==> src/rtl/dpc_pkg.sv <==
// Shared constants and parameter checks for the DPC pipeline.
// Imported by every dpc_* module.
package dpc_pkg;

  localparam int RAW_CIIW_DEF  = 10;
  localparam int DPC_HCORR_LAT = 2;

  function automatic bit px_rate_ok(input int n);
    return (n == 2) || (n == 4);
  endfunction

endpackage

==> src/rtl/dpc_px_judge.sv <==
// Per-pixel hot/cold test against two same-colour neighbours.
// Purely combinational; replacement is the rounded neighbour mean.
module dpc_px_judge
  import dpc_pkg::*;
#(
  parameter int W = RAW_CIIW_DEF
) (
  input  logic [W-1:0] i_p,
  input  logic [W-1:0] i_l,
  input  logic [W-1:0] i_r,
  input  logic [W-1:0] i_thr,
  input  logic         i_en,
  output logic [W-1:0] o_px,
  output logic         o_corr
);

  logic [W:0] w_mx;
  logic [W:0] w_mn;
  logic [W:0] w_hi;
  logic [W:0] w_lo;
  logic [W:0] w_sum;
  logic       w_hot;
  logic       w_cold;

  // One extra bit so thresholds never wrap.
  always_comb begin
    w_mx   = (i_l > i_r) ? {1'b0, i_l} : {1'b0, i_r};
    w_mn   = (i_l > i_r) ? {1'b0, i_r} : {1'b0, i_l};
    w_hi   = w_mx + {1'b0, i_thr};
    w_lo   = {1'b0, i_p} + {1'b0, i_thr};
    w_hot  = {1'b0, i_p} > w_hi;
    w_cold = w_lo < w_mn;
    w_sum  = {1'b0, i_l} + {1'b0, i_r} + {{W{1'b0}}, 1'b1};
    o_corr = i_en & (w_hot | w_cold);
    o_px   = o_corr ? w_sum[W:1] : i_p;
  end

endmodule

==> src/rtl/dpc_hor_corr.sv <==
// Horizontal single-line defect pixel corrector, multi-pixel beats.
// Fixed 2-cycle latency; per-frame correction count latched at i_fstr.
module dpc_hor_corr
  import dpc_pkg::*;
#(
  parameter int RAW_CIIW = RAW_CIIW_DEF,
  parameter int PX_RATE  = 2,
  parameter int PX_WD    = RAW_CIIW * PX_RATE,
  parameter int CNT_WTH  = 16
) (
  input  logic                clk,
  input  logic                rst_n,
  input  logic [PX_WD-1:0]    i_raw_data,
  input  logic                i_data_vld,
  input  logic                i_hstr,
  input  logic                i_hend,
  input  logic                i_fstr,
  input  logic                r_dpc_en,
  input  logic [RAW_CIIW-1:0] r_thr,
  output logic [PX_WD-1:0]    o_data,
  output logic                o_dvld,
  output logic                o_hstr,
  output logic                o_hend,
  output logic [CNT_WTH-1:0]  o_frm_corr_cnt
);

  localparam int W = RAW_CIIW;

  if (!px_rate_ok(PX_RATE)) begin : g_bad_rate
    $error("dpc_hor_corr: PX_RATE must be 2 or 4");
  end

  logic               r_inl;
  logic [2*W-1:0]     r_prev;
  logic [PX_WD-1:0]   r_cur;
  logic               r_cur_vld;
  logic               r_cur_hstr;
  logic               r_cur_hend;
  logic [CNT_WTH-1:0] r_run;

  logic               w_acc;
  logic [PX_WD-1:0]   w_out;
  logic [PX_RATE-1:0] w_corr;
  logic [2:0]         w_ncnt;
  logic [CNT_WTH:0]   w_run_nx;
  logic [CNT_WTH-1:0] w_sum;

  // Beats outside a line that began with hstr are dropped.
  assign w_acc = i_data_vld & (i_hstr | r_inl);

  always_ff @(posedge clk or negedge rst_n) begin
    if (!rst_n) begin
      r_inl      <= 1'b0;
      r_prev     <= '0;
      r_cur      <= '0;
      r_cur_vld  <= 1'b0;
      r_cur_hstr <= 1'b0;
      r_cur_hend <= 1'b0;
    end else begin
      r_cur_vld <= w_acc;
      if (w_acc) begin
        r_inl      <= ~i_hend;
        r_prev     <= r_cur[PX_WD-1 -: 2*W];
        r_cur      <= i_raw_data;
        r_cur_hstr <= i_hstr;
        r_cur_hend <= i_hend;
      end
    end
  end

  for (genvar j = 0; j < PX_RATE; j++) begin : g_lane
    localparam bit LEFT_EDGE  = (j < 2);
    localparam bit RIGHT_EDGE = (j >= PX_RATE - 2);

    logic [W-1:0] w_p;
    logic [W-1:0] w_lraw;
    logic [W-1:0] w_rraw;
    logic [W-1:0] w_l;
    logic [W-1:0] w_r;
    logic         w_lmiss;
    logic         w_rmiss;

    assign w_p = r_cur[j*W +: W];

    if (j >= 2) begin : g_lc
      assign w_lraw = r_cur[(j-2)*W +: W];
    end else begin : g_lp
      assign w_lraw = r_prev[j*W +: W];
    end

    if (j + 2 < PX_RATE) begin : g_rc
      assign w_rraw = r_cur[(j+2)*W +: W];
    end else begin : g_rn
      assign w_rraw = i_raw_data[(j+2-PX_RATE)*W +: W];
    end

    // Mirror the surviving neighbour at line edges.
    assign w_lmiss = r_cur_hstr & LEFT_EDGE;
    assign w_rmiss = r_cur_hend & RIGHT_EDGE;
    assign w_l     = w_lmiss ? w_rraw : w_lraw;
    assign w_r     = w_rmiss ? w_lraw : w_rraw;

    dpc_px_judge #(
      .W (W)
    ) u_judge (
      .i_p    (w_p),
      .i_l    (w_l),
      .i_r    (w_r),
      .i_thr  (r_thr),
      .i_en   (r_dpc_en),
      .o_px   (w_out[j*W +: W]),
      .o_corr (w_corr[j])
    );
  end

  always_comb begin
    w_ncnt = '0;
    for (int i = 0; i < PX_RATE; i++) begin
      w_ncnt = w_ncnt + {2'b00, w_corr[i] & r_cur_vld};
    end
    w_run_nx = {1'b0, r_run} + {{(CNT_WTH-2){1'b0}}, w_ncnt};
    w_sum    = w_run_nx[CNT_WTH] ? '1 : w_run_nx[CNT_WTH-1:0];
  end

  always_ff @(posedge clk or negedge rst_n) begin
    if (!rst_n) begin
      r_run          <= '0;
      o_frm_corr_cnt <= '0;
    end else if (i_fstr) begin
      r_run          <= '0;
      o_frm_corr_cnt <= w_sum;
    end else begin
      r_run <= w_sum;
    end
  end

  always_ff @(posedge clk or negedge rst_n) begin
    if (!rst_n) begin
      o_data <= '0;
      o_dvld <= 1'b0;
      o_hstr <= 1'b0;
      o_hend <= 1'b0;
    end else begin
      o_dvld <= r_cur_vld;
      o_hstr <= r_cur_vld & r_cur_hstr;
      o_hend <= r_cur_vld & r_cur_hend;
      if (r_cur_vld) begin
        o_data <= w_out;
      end
    end
  end

endmodule
==> config.mk <==
export PLATFORM = asap7
export DESIGN_NAME = dpc_hor_corr
export DESIGN_NICKNAME = d
export VERILOG_FILES = /design/src/rtl/dpc_pkg.sv /design/src/rtl/dpc_px_judge.sv /design/src/rtl/dpc_hor_corr.sv
export SDC_FILE = /design/constraint.sdc
export NUM_CORES = 1
export LEC_CHECK = 0
export BUFFER_PORTS_ARGS = -buffer_cell BUFx3_ASAP7_75t_R
export CORE_UTILIZATION = 50
export CORNER = TC
export DETAILED_ROUTE_END_ITERATION = 16
export PLACE_DENSITY_LB_ADDON = 0.15
export RECOVER_POWER = 50
export SLEW_MARGIN = 20
export SYNTH_ARGS = -nofsm -noshare
export SYNTH_HDL_FRONTEND = slang
export SYNTH_SLANG_ARGS = --single-unit
==> constraint.sdc <==
# times in ps, capacitances in fF
create_clock -name clk -period 2030 [get_ports clk]
set_input_delay 203 -clock clk [delete_from_list [all_inputs] [get_ports clk]]
set_output_delay 203 -clock clk [all_outputs]
set_load 1 [all_outputs]
==> results.yml, run 1 <==
power_and_ir_drop:
  power_density_nw_per_um2: 2700
  total_power_mw: 0.457
  leakage_nw: 115
  vdd_drop_max_uv: 714
global_routing:
  grt_pass1_vias: 10500
  grt_use_m4: 0.0213
  grt_pass1_wl_um: 5530
  use_m2: 0.261
  grt_usage: 0.112
  grt.overflow.total: 0
  grt_max_degree: 52
  top_usage_layer: "M2"
  grtUsagem3: 0.236
worst_setup_path:
  crit_path_start_kind: "flip-flop"
  r2r.worst_path.cells: 23
  arrival_ps: 1368
  rrSetupSlack_ps: 718
  critPathMaxFanout: 25
  critPathCaptureType: "flip-flop"
  r2r-start: "g_lane[0].w_lmiss"
  path_class: "flip-flop to flip-flop"
  cp.required_ps: 2086
  r2r-end: "o_frm_corr_cnt[11]"
sta:
  hold_viol_final: 0
  slew_headroom: 0.169
  timing.final.ws_setup_ps: 718
  setup_violations: 0
  finalCriticalPeriod_ps: 1312
  tns_ps: 0
  rsz0062_at_grt: "no"
  timing.fmax_ghz: 0.762
  tightest_slew_ps: 266
  maxSlewViolCount: 0
  skew_ps: 7.35
  min_period_over_period: 0.646
worst_hold_path:
  hold_end: "o_frm_corr_cnt[8]"
  hp-start: "o_frm_corr_cnt[8]"
  hold_depth: 1
  hp-class: "flip-flop to flip-flop"
clocking:
  h-tree-depth: 3
  numCtsBuffers: 9
  clk_latency_ps: 74
  clock_path_buffers: 2
  clock-root-buffer: "BUFx4"
  cts_tree: "built"
  cts_hold_buf: 0
  clk_pin_slew_ps: 34
  postCtsSetupBuffers: 0
  cts_repair_resize_count: 0
  cts_sinks: 99
logic_synthesis:
  netlist_area_sq_um: 159
  yosysUniqueCellTypes: 47
  ys.flop_type: "DFFASRHQNx1"
  yosysTopAreaCell: "DFFASRHQNx1"
  postSynthRegisterBits: 99
  synth_top_area_share: 0.236
  synthArstFlopShare: 1.00
  synth_cells: 1276
  seq_area_frac_synth: 0.236
  avgSynthCellArea_sq_um: 0.125
  ys_top_cells_by_area: "DFFASRHQNx1 (24%), XNOR2x2 (7.3%), AO21x1 (6.0%)"
  yosys_warnings: 1
routing:
  drc_errors: 0
  wire_per_inst_um: 2.39
  drt_first_pass_iters: 4
  num_vias: 11900
  drt-initial-drc-count: 260
  finalWirelength_um: 3610
  viasPerCell: 7.85
  ant_nets: 0
placed_design:
  placed_area_sq_um: 167
  dp_hpwl_um: 2780
  dp.cells: 1496
  place_congestion: 0.596
  place_ws_ps: 690
  port_buffers: 75
finish:
  insertedDiodeCount: 0
  area.growth.synth_to_final_pct: 6.55
  nNetsFinal: 1431
  finalNonFillerCells: 1512
  drive_gt1_frac: 0.390
  final_area_sq_um: 170
floorplan:
  die_area_sq_um: 394
  ioPinCount: 76
  core_area_sq_um: 312
  die_y_um: 19.8
  rows: 65
  die_x_um: 19.8
  initial_core_util: 0.510
job:
  cap_violations: 0
status:
  status: "complete, no violations"
cells in the mapped netlist (all sizes together) (4+ instances only):
library cell	count
OR5	9
OR3	23
MAJ	70
AOI211	9
DFFASRHQN	99
AND2	69
NAND3	5
OA211	49
AND3	29
INV	134
FA	17
XOR2	37
AO211	6
OA21	89
AOI21	34
OAI21	31
OR2	31
AO221	16
AO21	112
OR4	25
XNOR2	74
NAND2	109
AND4	15
BUF	90
NOR2	38
AO32	4
NOR3	7
AO22	10
AOI22	15
flip-flops by register name, summed over array words and instances, names as in the netlist:
register	flops
o_data	20
r_cur	20
r_prev	20
o_frm_corr_cnt	16
r_run	16
g_lane.w_lmiss	1
g_lane.w_rmiss	1
o_dvld	1
o_hend	1
o_hstr	1
r_cur_vld	1
r_inl	1
routing by layer:
metal	share of wire	vias to the layer above	routed length (um)
M1	-	4467	-
M7	0	-	0
M5	0.018	0	64
M6	0	0	0
M4	0.080	48	288
M3	0.51	579	1830
M2	0.39	6780	1430
where the power goes:
part	internal (mW)	switching [mW]
Sequential	0.0621	0.0128
Combinational	0.174	0.173
Clock	0.0123	0.0231
Total	0.248	0.208
cells by family after synthesis:
group	count (synthesis)	synth area share
compound gates	391	0.279
simple gates	363	0.212
fa+ha+maj	87	0.0795
flops	99	0.236
xor+xnor	111	0.112
buf+inv	224	0.0806
other cells	1	0.000275
critical path, stage by stage, from the launching register on:
cell and delay, ps:
DFFASRHQNx1 131, NOR2x1 92, OA21x2 40, OA21x2 26
OA21x2 26, OR4x1 99, AND2x2 50, AO21x1 28
FAx1 57, FAx1 63, OA211x2 50, AO21x1 24
AOI211x1 28, AO211x2 42, AND2x2 35, OR2x2 27
AND5x1 37, AND4x1 33, AO221x1 33, AND3x1 100
AOI22x1 92, OR4x1 93, INVx2 40, OA31x2 36
cell type report:
class / instances / area, sq um
clock buffers: 10 / 1.12
clock inverters: 6 / 1.09
fillers: 1786 / 142
inverters: 134 / 5.88
multi-input cells: 952 / 109
flip-flops and latches: 99 / 37.5
well taps: 130 / 3.79
tie cells: 99 / 4.33
repair buffers: 82 / 7.09
cells in the final DEF (no fill, tap or decap), drive strengths merged, types with 29 or more instances in the layout:
master     Yosys  layout
AND2          69      69
AND3          29      29
AO21         112     112
AOI21         34      34
BUF           90      92
DFFASRHQN     99      99
INV          134     138
MAJ           70      70
NAND2        109     109
NOR2          38      38
OA21          89      89
OA211         49      49
OAI21         31      31
OR2           31      31
TIEHI          1      99
XNOR2         74      74
XOR2          37      37
worst max path at each step:
stage | from | to
after detailed placement | i_raw_data[4] | o_frm_corr_cnt[11]
after global placement | i_raw_data[4] | o_frm_corr_cnt[11]
final | g_lane[0].w_lmiss | o_frm_corr_cnt[11]
after CTS | g_lane[0].w_lmiss | o_frm_corr_cnt[11]
after floorplan | i_raw_data[4] | o_frm_corr_cnt[4]
after global routing | g_lane[0].w_lmiss | o_frm_corr_cnt[11]
per-stage QoR:
step	hold WS (ps)	utilization
final	55.3	0.544
after global routing	56.7	0.544
after CTS	55.9	0.544
after detailed placement	57.3	0.537
after global placement	56.9	0.537
after floorplan	54.8	-
No activity file was read; power rests on OpenSTA's default activity.
==> run 2: changes to the inputs <==
- clock period: 2030 -> 1220 ps (I/O delays scaled with it)
==> run 2 against run 1 <==
Clock skew down 0.060 ps. Clock power rose by 53%. Critical path depth grew 1. Worst hold slack worse by 0.43 ps. Non-clock buffer count grew 8. Design area up 0.14%. Sequential share of layout area hardly changed. Fmax up 14%. Sequential cell count did not move.
==> results.yml, run 2 (synthesis results as in run 1) <==
routing:
  finalWirelength_um: 3600
  wire_per_inst_um: 2.37
  drt-initial-drc-count: 323
  drt_first_pass_iters: 4
  drc_errors: 0
  viasPerCell: 7.94
  ant_nets: 0
  num_vias: 12100
power_and_ir_drop:
  power.share.clock: 0.071
  cellInternalPower_mw: 0.411
  power_density_nw_per_um2: 4460
  vdd_drop_max_uv: 1420
  leakage_nw: 115
  seqPwrFrac: 0.165
  p_sw_frac: 0.457
  p_switching_mw: 0.346
  pwr-share-comb: 0.764
global_routing:
  grt_usage: 0.111
  grt_use_m4: 0.0225
  grt.overflow.total: 0
  use_m2: 0.268
  grt_max_degree: 56
  top_usage_layer: "M2"
  grt_pass1_wl_um: 5490
  grtUsagem3: 0.230
  grt_pass1_vias: 10300
clocking:
  clock-root-buffer: "BUFx4"
  cts_sinks: 99
  clk_latency_ps: 73
  cts_repair_resize_count: 0
  cts_hold_buf: 0
  numCtsBuffers: 9
  clock_path_buffers: 2
  clk_pin_slew_ps: 32
  h-tree-depth: 3
  cts_tree: "built"
sta:
  skew_ps: 7.29
  timing.final.ws_setup_ps: 69.6
  tns_ps: 0
  hold_ws_ps: 54.9
  rsz0062_at_grt: "no"
  hold_viol_final: 0
  tightest_slew_ps: 241
  timing.fmax_ghz: 0.869
  min_period_over_period: 0.943
  setup_violations: 0
  slew_headroom: 0.248
  finalCriticalPeriod_ps: 1150
  maxSlewViolCount: 0
floorplan:
  ioPinCount: 76
  die_area_sq_um: 394
  core_area_sq_um: 312
  rows: 65
  initial_core_util: 0.510
  die_x_um: 19.8
  die_y_um: 19.8
worst_setup_path:
  path_class: "flip-flop to flip-flop"
  cp.required_ps: 1273
  critPathCaptureType: "flip-flop"
  arrival_ps: 1203
  critPathMaxFanout: 33
  crit_path_start_kind: "flip-flop"
  rrSetupSlack_ps: 70
job:
  cap_violations: 0
finish:
  nNetsFinal: 1439
  area.growth.synth_to_final_pct: 6.70
  drive_gt1_frac: 0.393
  final_cell_mix: "INVx1 (133), AO21x1 (110), NAND2x1 (109)"
  insertedDiodeCount: 0
  top_regs: "o_data (20), r_cur (20), r_prev (20)"
  final_common_cell: "INVx1"
placed_design:
  dp_hpwl_um: 2770
  port_buffers: 75
  place_ws_ps: 48.0
  place_congestion: 0.576
worst_hold_path:
  hp-class: "flip-flop to flip-flop"
status:
  status: "complete, no violations"
-- run 2: changes by cell type in the layout (fill, tap and decap cells not counted) --
cell | previous run | this run
BUFx3 | 76 | 80
BUFx2 | 6 | 9
INVx4 | 0 | 2
BUFx10 | 1 | 0
BUFx6f | 0 | 1
CKINVDCx6p67 | 1 | 0
INVx5 | 3 | 2
-- run 2: area by class of cell --
| cell class | count | area [sq um] |
|---|---|---|
| clock buffers | 9 | 0.919 |
| clock inverters | 6 | 0.816 |
| fillers | 1714 | 142 |
| inverters | 134 | 5.88 |
| multi-input cells | 952 | 109 |
| flip-flops and latches | 99 | 37.5 |
| well taps | 130 | 3.79 |
| tie cells | 99 | 4.33 |
| repair buffers | 90 | 7.80 |
-- run 2: power groups by stage --
stage / Sequential (mW) / Combinational [mW] / Clock [mW]
floorplan: 0.119 / 0.525 / 0
global placement: 0.128 / 0.570 / 0
detailed placement: 0.128 / 0.574 / 0
CTS: 0.125 / 0.574 / 0.0551
global route: 0.126 / 0.601 / 0.0581
finish: 0.125 / 0.578 / 0.0540
-- run 2: layer usage --
metal  share of wire  wire length, um
M6                 0                0
M3              0.50             1820
M5             0.012               43
M7                 0                0
M2              0.39             1420
M4             0.089              320
-- run 2: worst paths after layout --
check / startpoint / to / cells past startpoint
setup reg to reg: g_lane[0].w_rmiss / o_frm_corr_cnt[11] / 24
hold / removal: o_data[0] / o_data[0] / 1
hold reg to reg: o_data[0] / o_data[0] / 1
max in group asynchronous: rst_n / o_data[15] / 3
setup / recovery: g_lane[0].w_rmiss / o_frm_corr_cnt[11] / 24
min in group asynchronous: rst_n / o_data[1] / 1
-- run 2: timing repair --
item,CTS,global route
hold endpoints to repair,0,0
endpoints found under the setup margin,0,7
setup buffers,0,5
-- run 2: critical path, cell delays in order (launching register included) --
cell and delay [ps]:
DFFASRHQNx1 100, BUFx3 72, NAND2x1 25, OAI21x1 20, AO21x1 31, AO211x2 31, AND5x1 90, OA21x2 53
NAND2x1 15, FAx1 54, FAx1 62, OA211x2 49, AO21x1 24, AOI211x1 29, AO211x2 43, AND2x2 35
OR2x2 27, AND5x1 38, AND4x1 34, AO221x1 33, AND3x1 34, AOI22x1 48, OR4x1 91, INVx2 40
OA31x2 37
-- run 2: metrics by stage --
step / area, sq um / power, mW / utilization / std cells
5_1_grt: 170 / 0.785 / 0.545 / 1519
6_report: 170 / 0.757 / 0.545 / 1519
4_1_cts: 169 / 0.755 / 0.543 / 1513
3_5_place_dp: 168 / 0.701 / 0.538 / 1498
2_1_floorplan: 163 / 0.644 / - / 1374
3_3_place_gp: 168 / 0.698 / 0.538 / 1498
==> run 3: changes to the inputs <==
- RECOVER_POWER: 50 -> default
- SKIP_CTS_REPAIR_TIMING: default -> 1
==> run 3 against run 2 <==
Design area increased by 0.21%. Utilization increased by 0.12 points. Combinational power about the same. Worst hold slack about the same. First-iteration DRC count decreased by 6.2%. Clock skew decreased by 1.2 ps.
==> results.yml, run 3 (synthesis results as in run 1) <==
floorplan:
  die_area_sq_um: 394
  ioPinCount: 76
  die_x_um: 19.8
  die_y_um: 19.8
  core_area_sq_um: 312
  rows: 65
  initial_core_util: 0.510
placed_design:
  place_congestion: 0.576
  dp_hpwl_um: 2770
  port_buffers: 75
  dp.cells: 1498
power_and_ir_drop:
  p_sw_frac: 0.456
  leakage_nw: 116
  vdd_drop_max_uv: 1420
  power_density_nw_per_um2: 4450
  p_switching_mw: 0.346
  seqPwrFrac: 0.165
  pwr-share-comb: 0.764
  power.share.clock: 0.071
  cellInternalPower_mw: 0.412
global_routing:
  grt_pass1_vias: 10300
  grt.overflow.total: 0
  grt_pass1_wl_um: 5490
  grt_max_degree: 56
  grt_usage: 0.111
routing:
  wl_m4_um: 313
  drt_first_pass_iters: 4
  wire_per_inst_um: 2.37
  num_vias: 12000
  drc_errors: 0
  drt-initial-drc-count: 303
  m2_length_um: 1420
  ant_nets: 0
  m3WireLength_um: 1820
  finalWirelength_um: 3600
  viasPerCell: 7.92
sta:
  hold_viol_final: 0
  maxSlewViolCount: 0
  min_period_over_period: 0.943
  tns_ps: 0
  timing.fmax_ghz: 0.869
  rsz0062_at_grt: "no"
  slew_headroom: 0.249
  setup_violations: 0
  tightest_slew_ps: 240
  skew_ps: 6.08
  finalCriticalPeriod_ps: 1151
  hold_ws_ps: 54.9
clocking:
  h-tree-depth: 3
  numCtsBuffers: 9
  clk_latency_ps: 72
  clk_pin_slew_ps: 32
  clock_path_buffers: 2
  cts_sinks: 99
  clock-root-buffer: "BUFx4"
  cts_tree: "built"
worst_setup_path:
  arrival_ps: 1204
  cp.required_ps: 1273
  path_class: "flip-flop to flip-flop"
  crit_path_start_kind: "flip-flop"
  cp_slowest_cell: "DFFASRHQNx1"
  path_cells: "BUFx3, NAND2x1, OAI21x1, AO21x1, AO211x2, AND5x1, OA21x2, NAND2x1, FAx1, FAx1, OA211x2, AO21x1, AOI211x1, AO211x2, AND2x2, OR2x2, AND5x1, AND4x1, AO221x1, AND3x1, AOI22x1, OR4x1, INVx2, OA31x2"
  path_delay_family: "compound AO/OA/AOI/OAI gates"
  cpPeakStageDelay_ps: 100
  rrSetupSlack_ps: 69
  critPathCaptureType: "flip-flop"
  critPathMaxFanout: 33
  path_buf_inv: 2
job:
  cap_violations: 0
status:
  status: "complete, no violations"
finish:
  nNetsFinal: 1439
  top_regs: "o_data (20), r_cur (20), r_prev (20)"
  insertedDiodeCount: 0
  finalNonFillerCells: 1519
  area.growth.synth_to_final_pct: 6.93
  final_cell_mix: "INVx1 (133), AO21x1 (110), NAND2x1 (109)"
  final_common_cell: "INVx1"
  drive_gt1_frac: 0.393
worst_hold_path:
  hp-class: "flip-flop to flip-flop"
## run 3: worst register-to-register path, stage by stage (launching register included)
cell,delay (ps)
DFFASRHQNx1,100
BUFx3,74
NAND2x1,28
OAI21x1,20
AO21x1,31
AO211x2,31
AND5x1,90
OA21x2,59
NAND2x1,15
FAx1,54
FAx1,62
OA211x2,49
AO21x1,24
AOI211x1,29
AO211x2,43
AND2x2,35
OR2x2,28
AND5x1,39
AND4x1,34
AO221x1,33
AND3x1,34
AOI22x1,48
OR4x1,93
INVx2,41
OA31x2,38
## run 3: per-stage QoR
stage	total power [mW]	utilization	worst slack, ps	instance area, sq um
global placement	0.698	0.538	66.6	168
CTS	0.755	0.543	42.3	169
finish	0.757	0.546	69.4	170
global route	0.786	0.546	35.0	170
detailed placement	0.701	0.538	48.0	168
floorplan	0.644	-	223	163
## run 3: final timing paths
path                                   start            endpoint  cells past startpoint
max reg2reg                g_lane[0].w_rmiss  o_frm_corr_cnt[11]                     24
max in group asynchronous              rst_n  o_frm_corr_cnt[12]                      3
max                        g_lane[0].w_rmiss  o_frm_corr_cnt[11]                     24
min reg2reg                        o_data[0]           o_data[0]                      1
min                                o_data[0]           o_data[0]                      1
min in group asynchronous              rst_n           o_data[1]                      1
## run 3: layout make-up
class | instances | area, sq um
clock buffers | 9 | 0.919
clock inverters | 6 | 0.816
fillers | 1710 | 142
inverters | 134 | 5.88
multi-input cells | 952 | 109
flip-flops and latches | 99 | 37.5
well taps | 130 | 3.79
tie cells | 99 | 4.33
repair buffers | 90 | 8.16
## run 3: routing by layer
layer,track usage,share of wire,vias to the layer above
M1,-,-,4483
M2,0.268,0.40,6841
M3,0.230,0.51,668
M4,0.0225,0.087,40
M5,0.0150,0.012,2
M6,0,0.00028,0
M7,0,0,-
## run 3: power by group through the flow
| stage | Combinational, mW | Sequential, mW | Clock [mW] |
|---|---|---|---|
| after CTS | 0.574 | 0.125 | 0.0551 |
| after floorplan | 0.525 | 0.119 | 0 |
| after global placement | 0.570 | 0.128 | 0 |
| after global routing | 0.602 | 0.126 | 0.0581 |
| after detailed placement | 0.574 | 0.128 | 0 |
| final | 0.579 | 0.125 | 0.0538 |
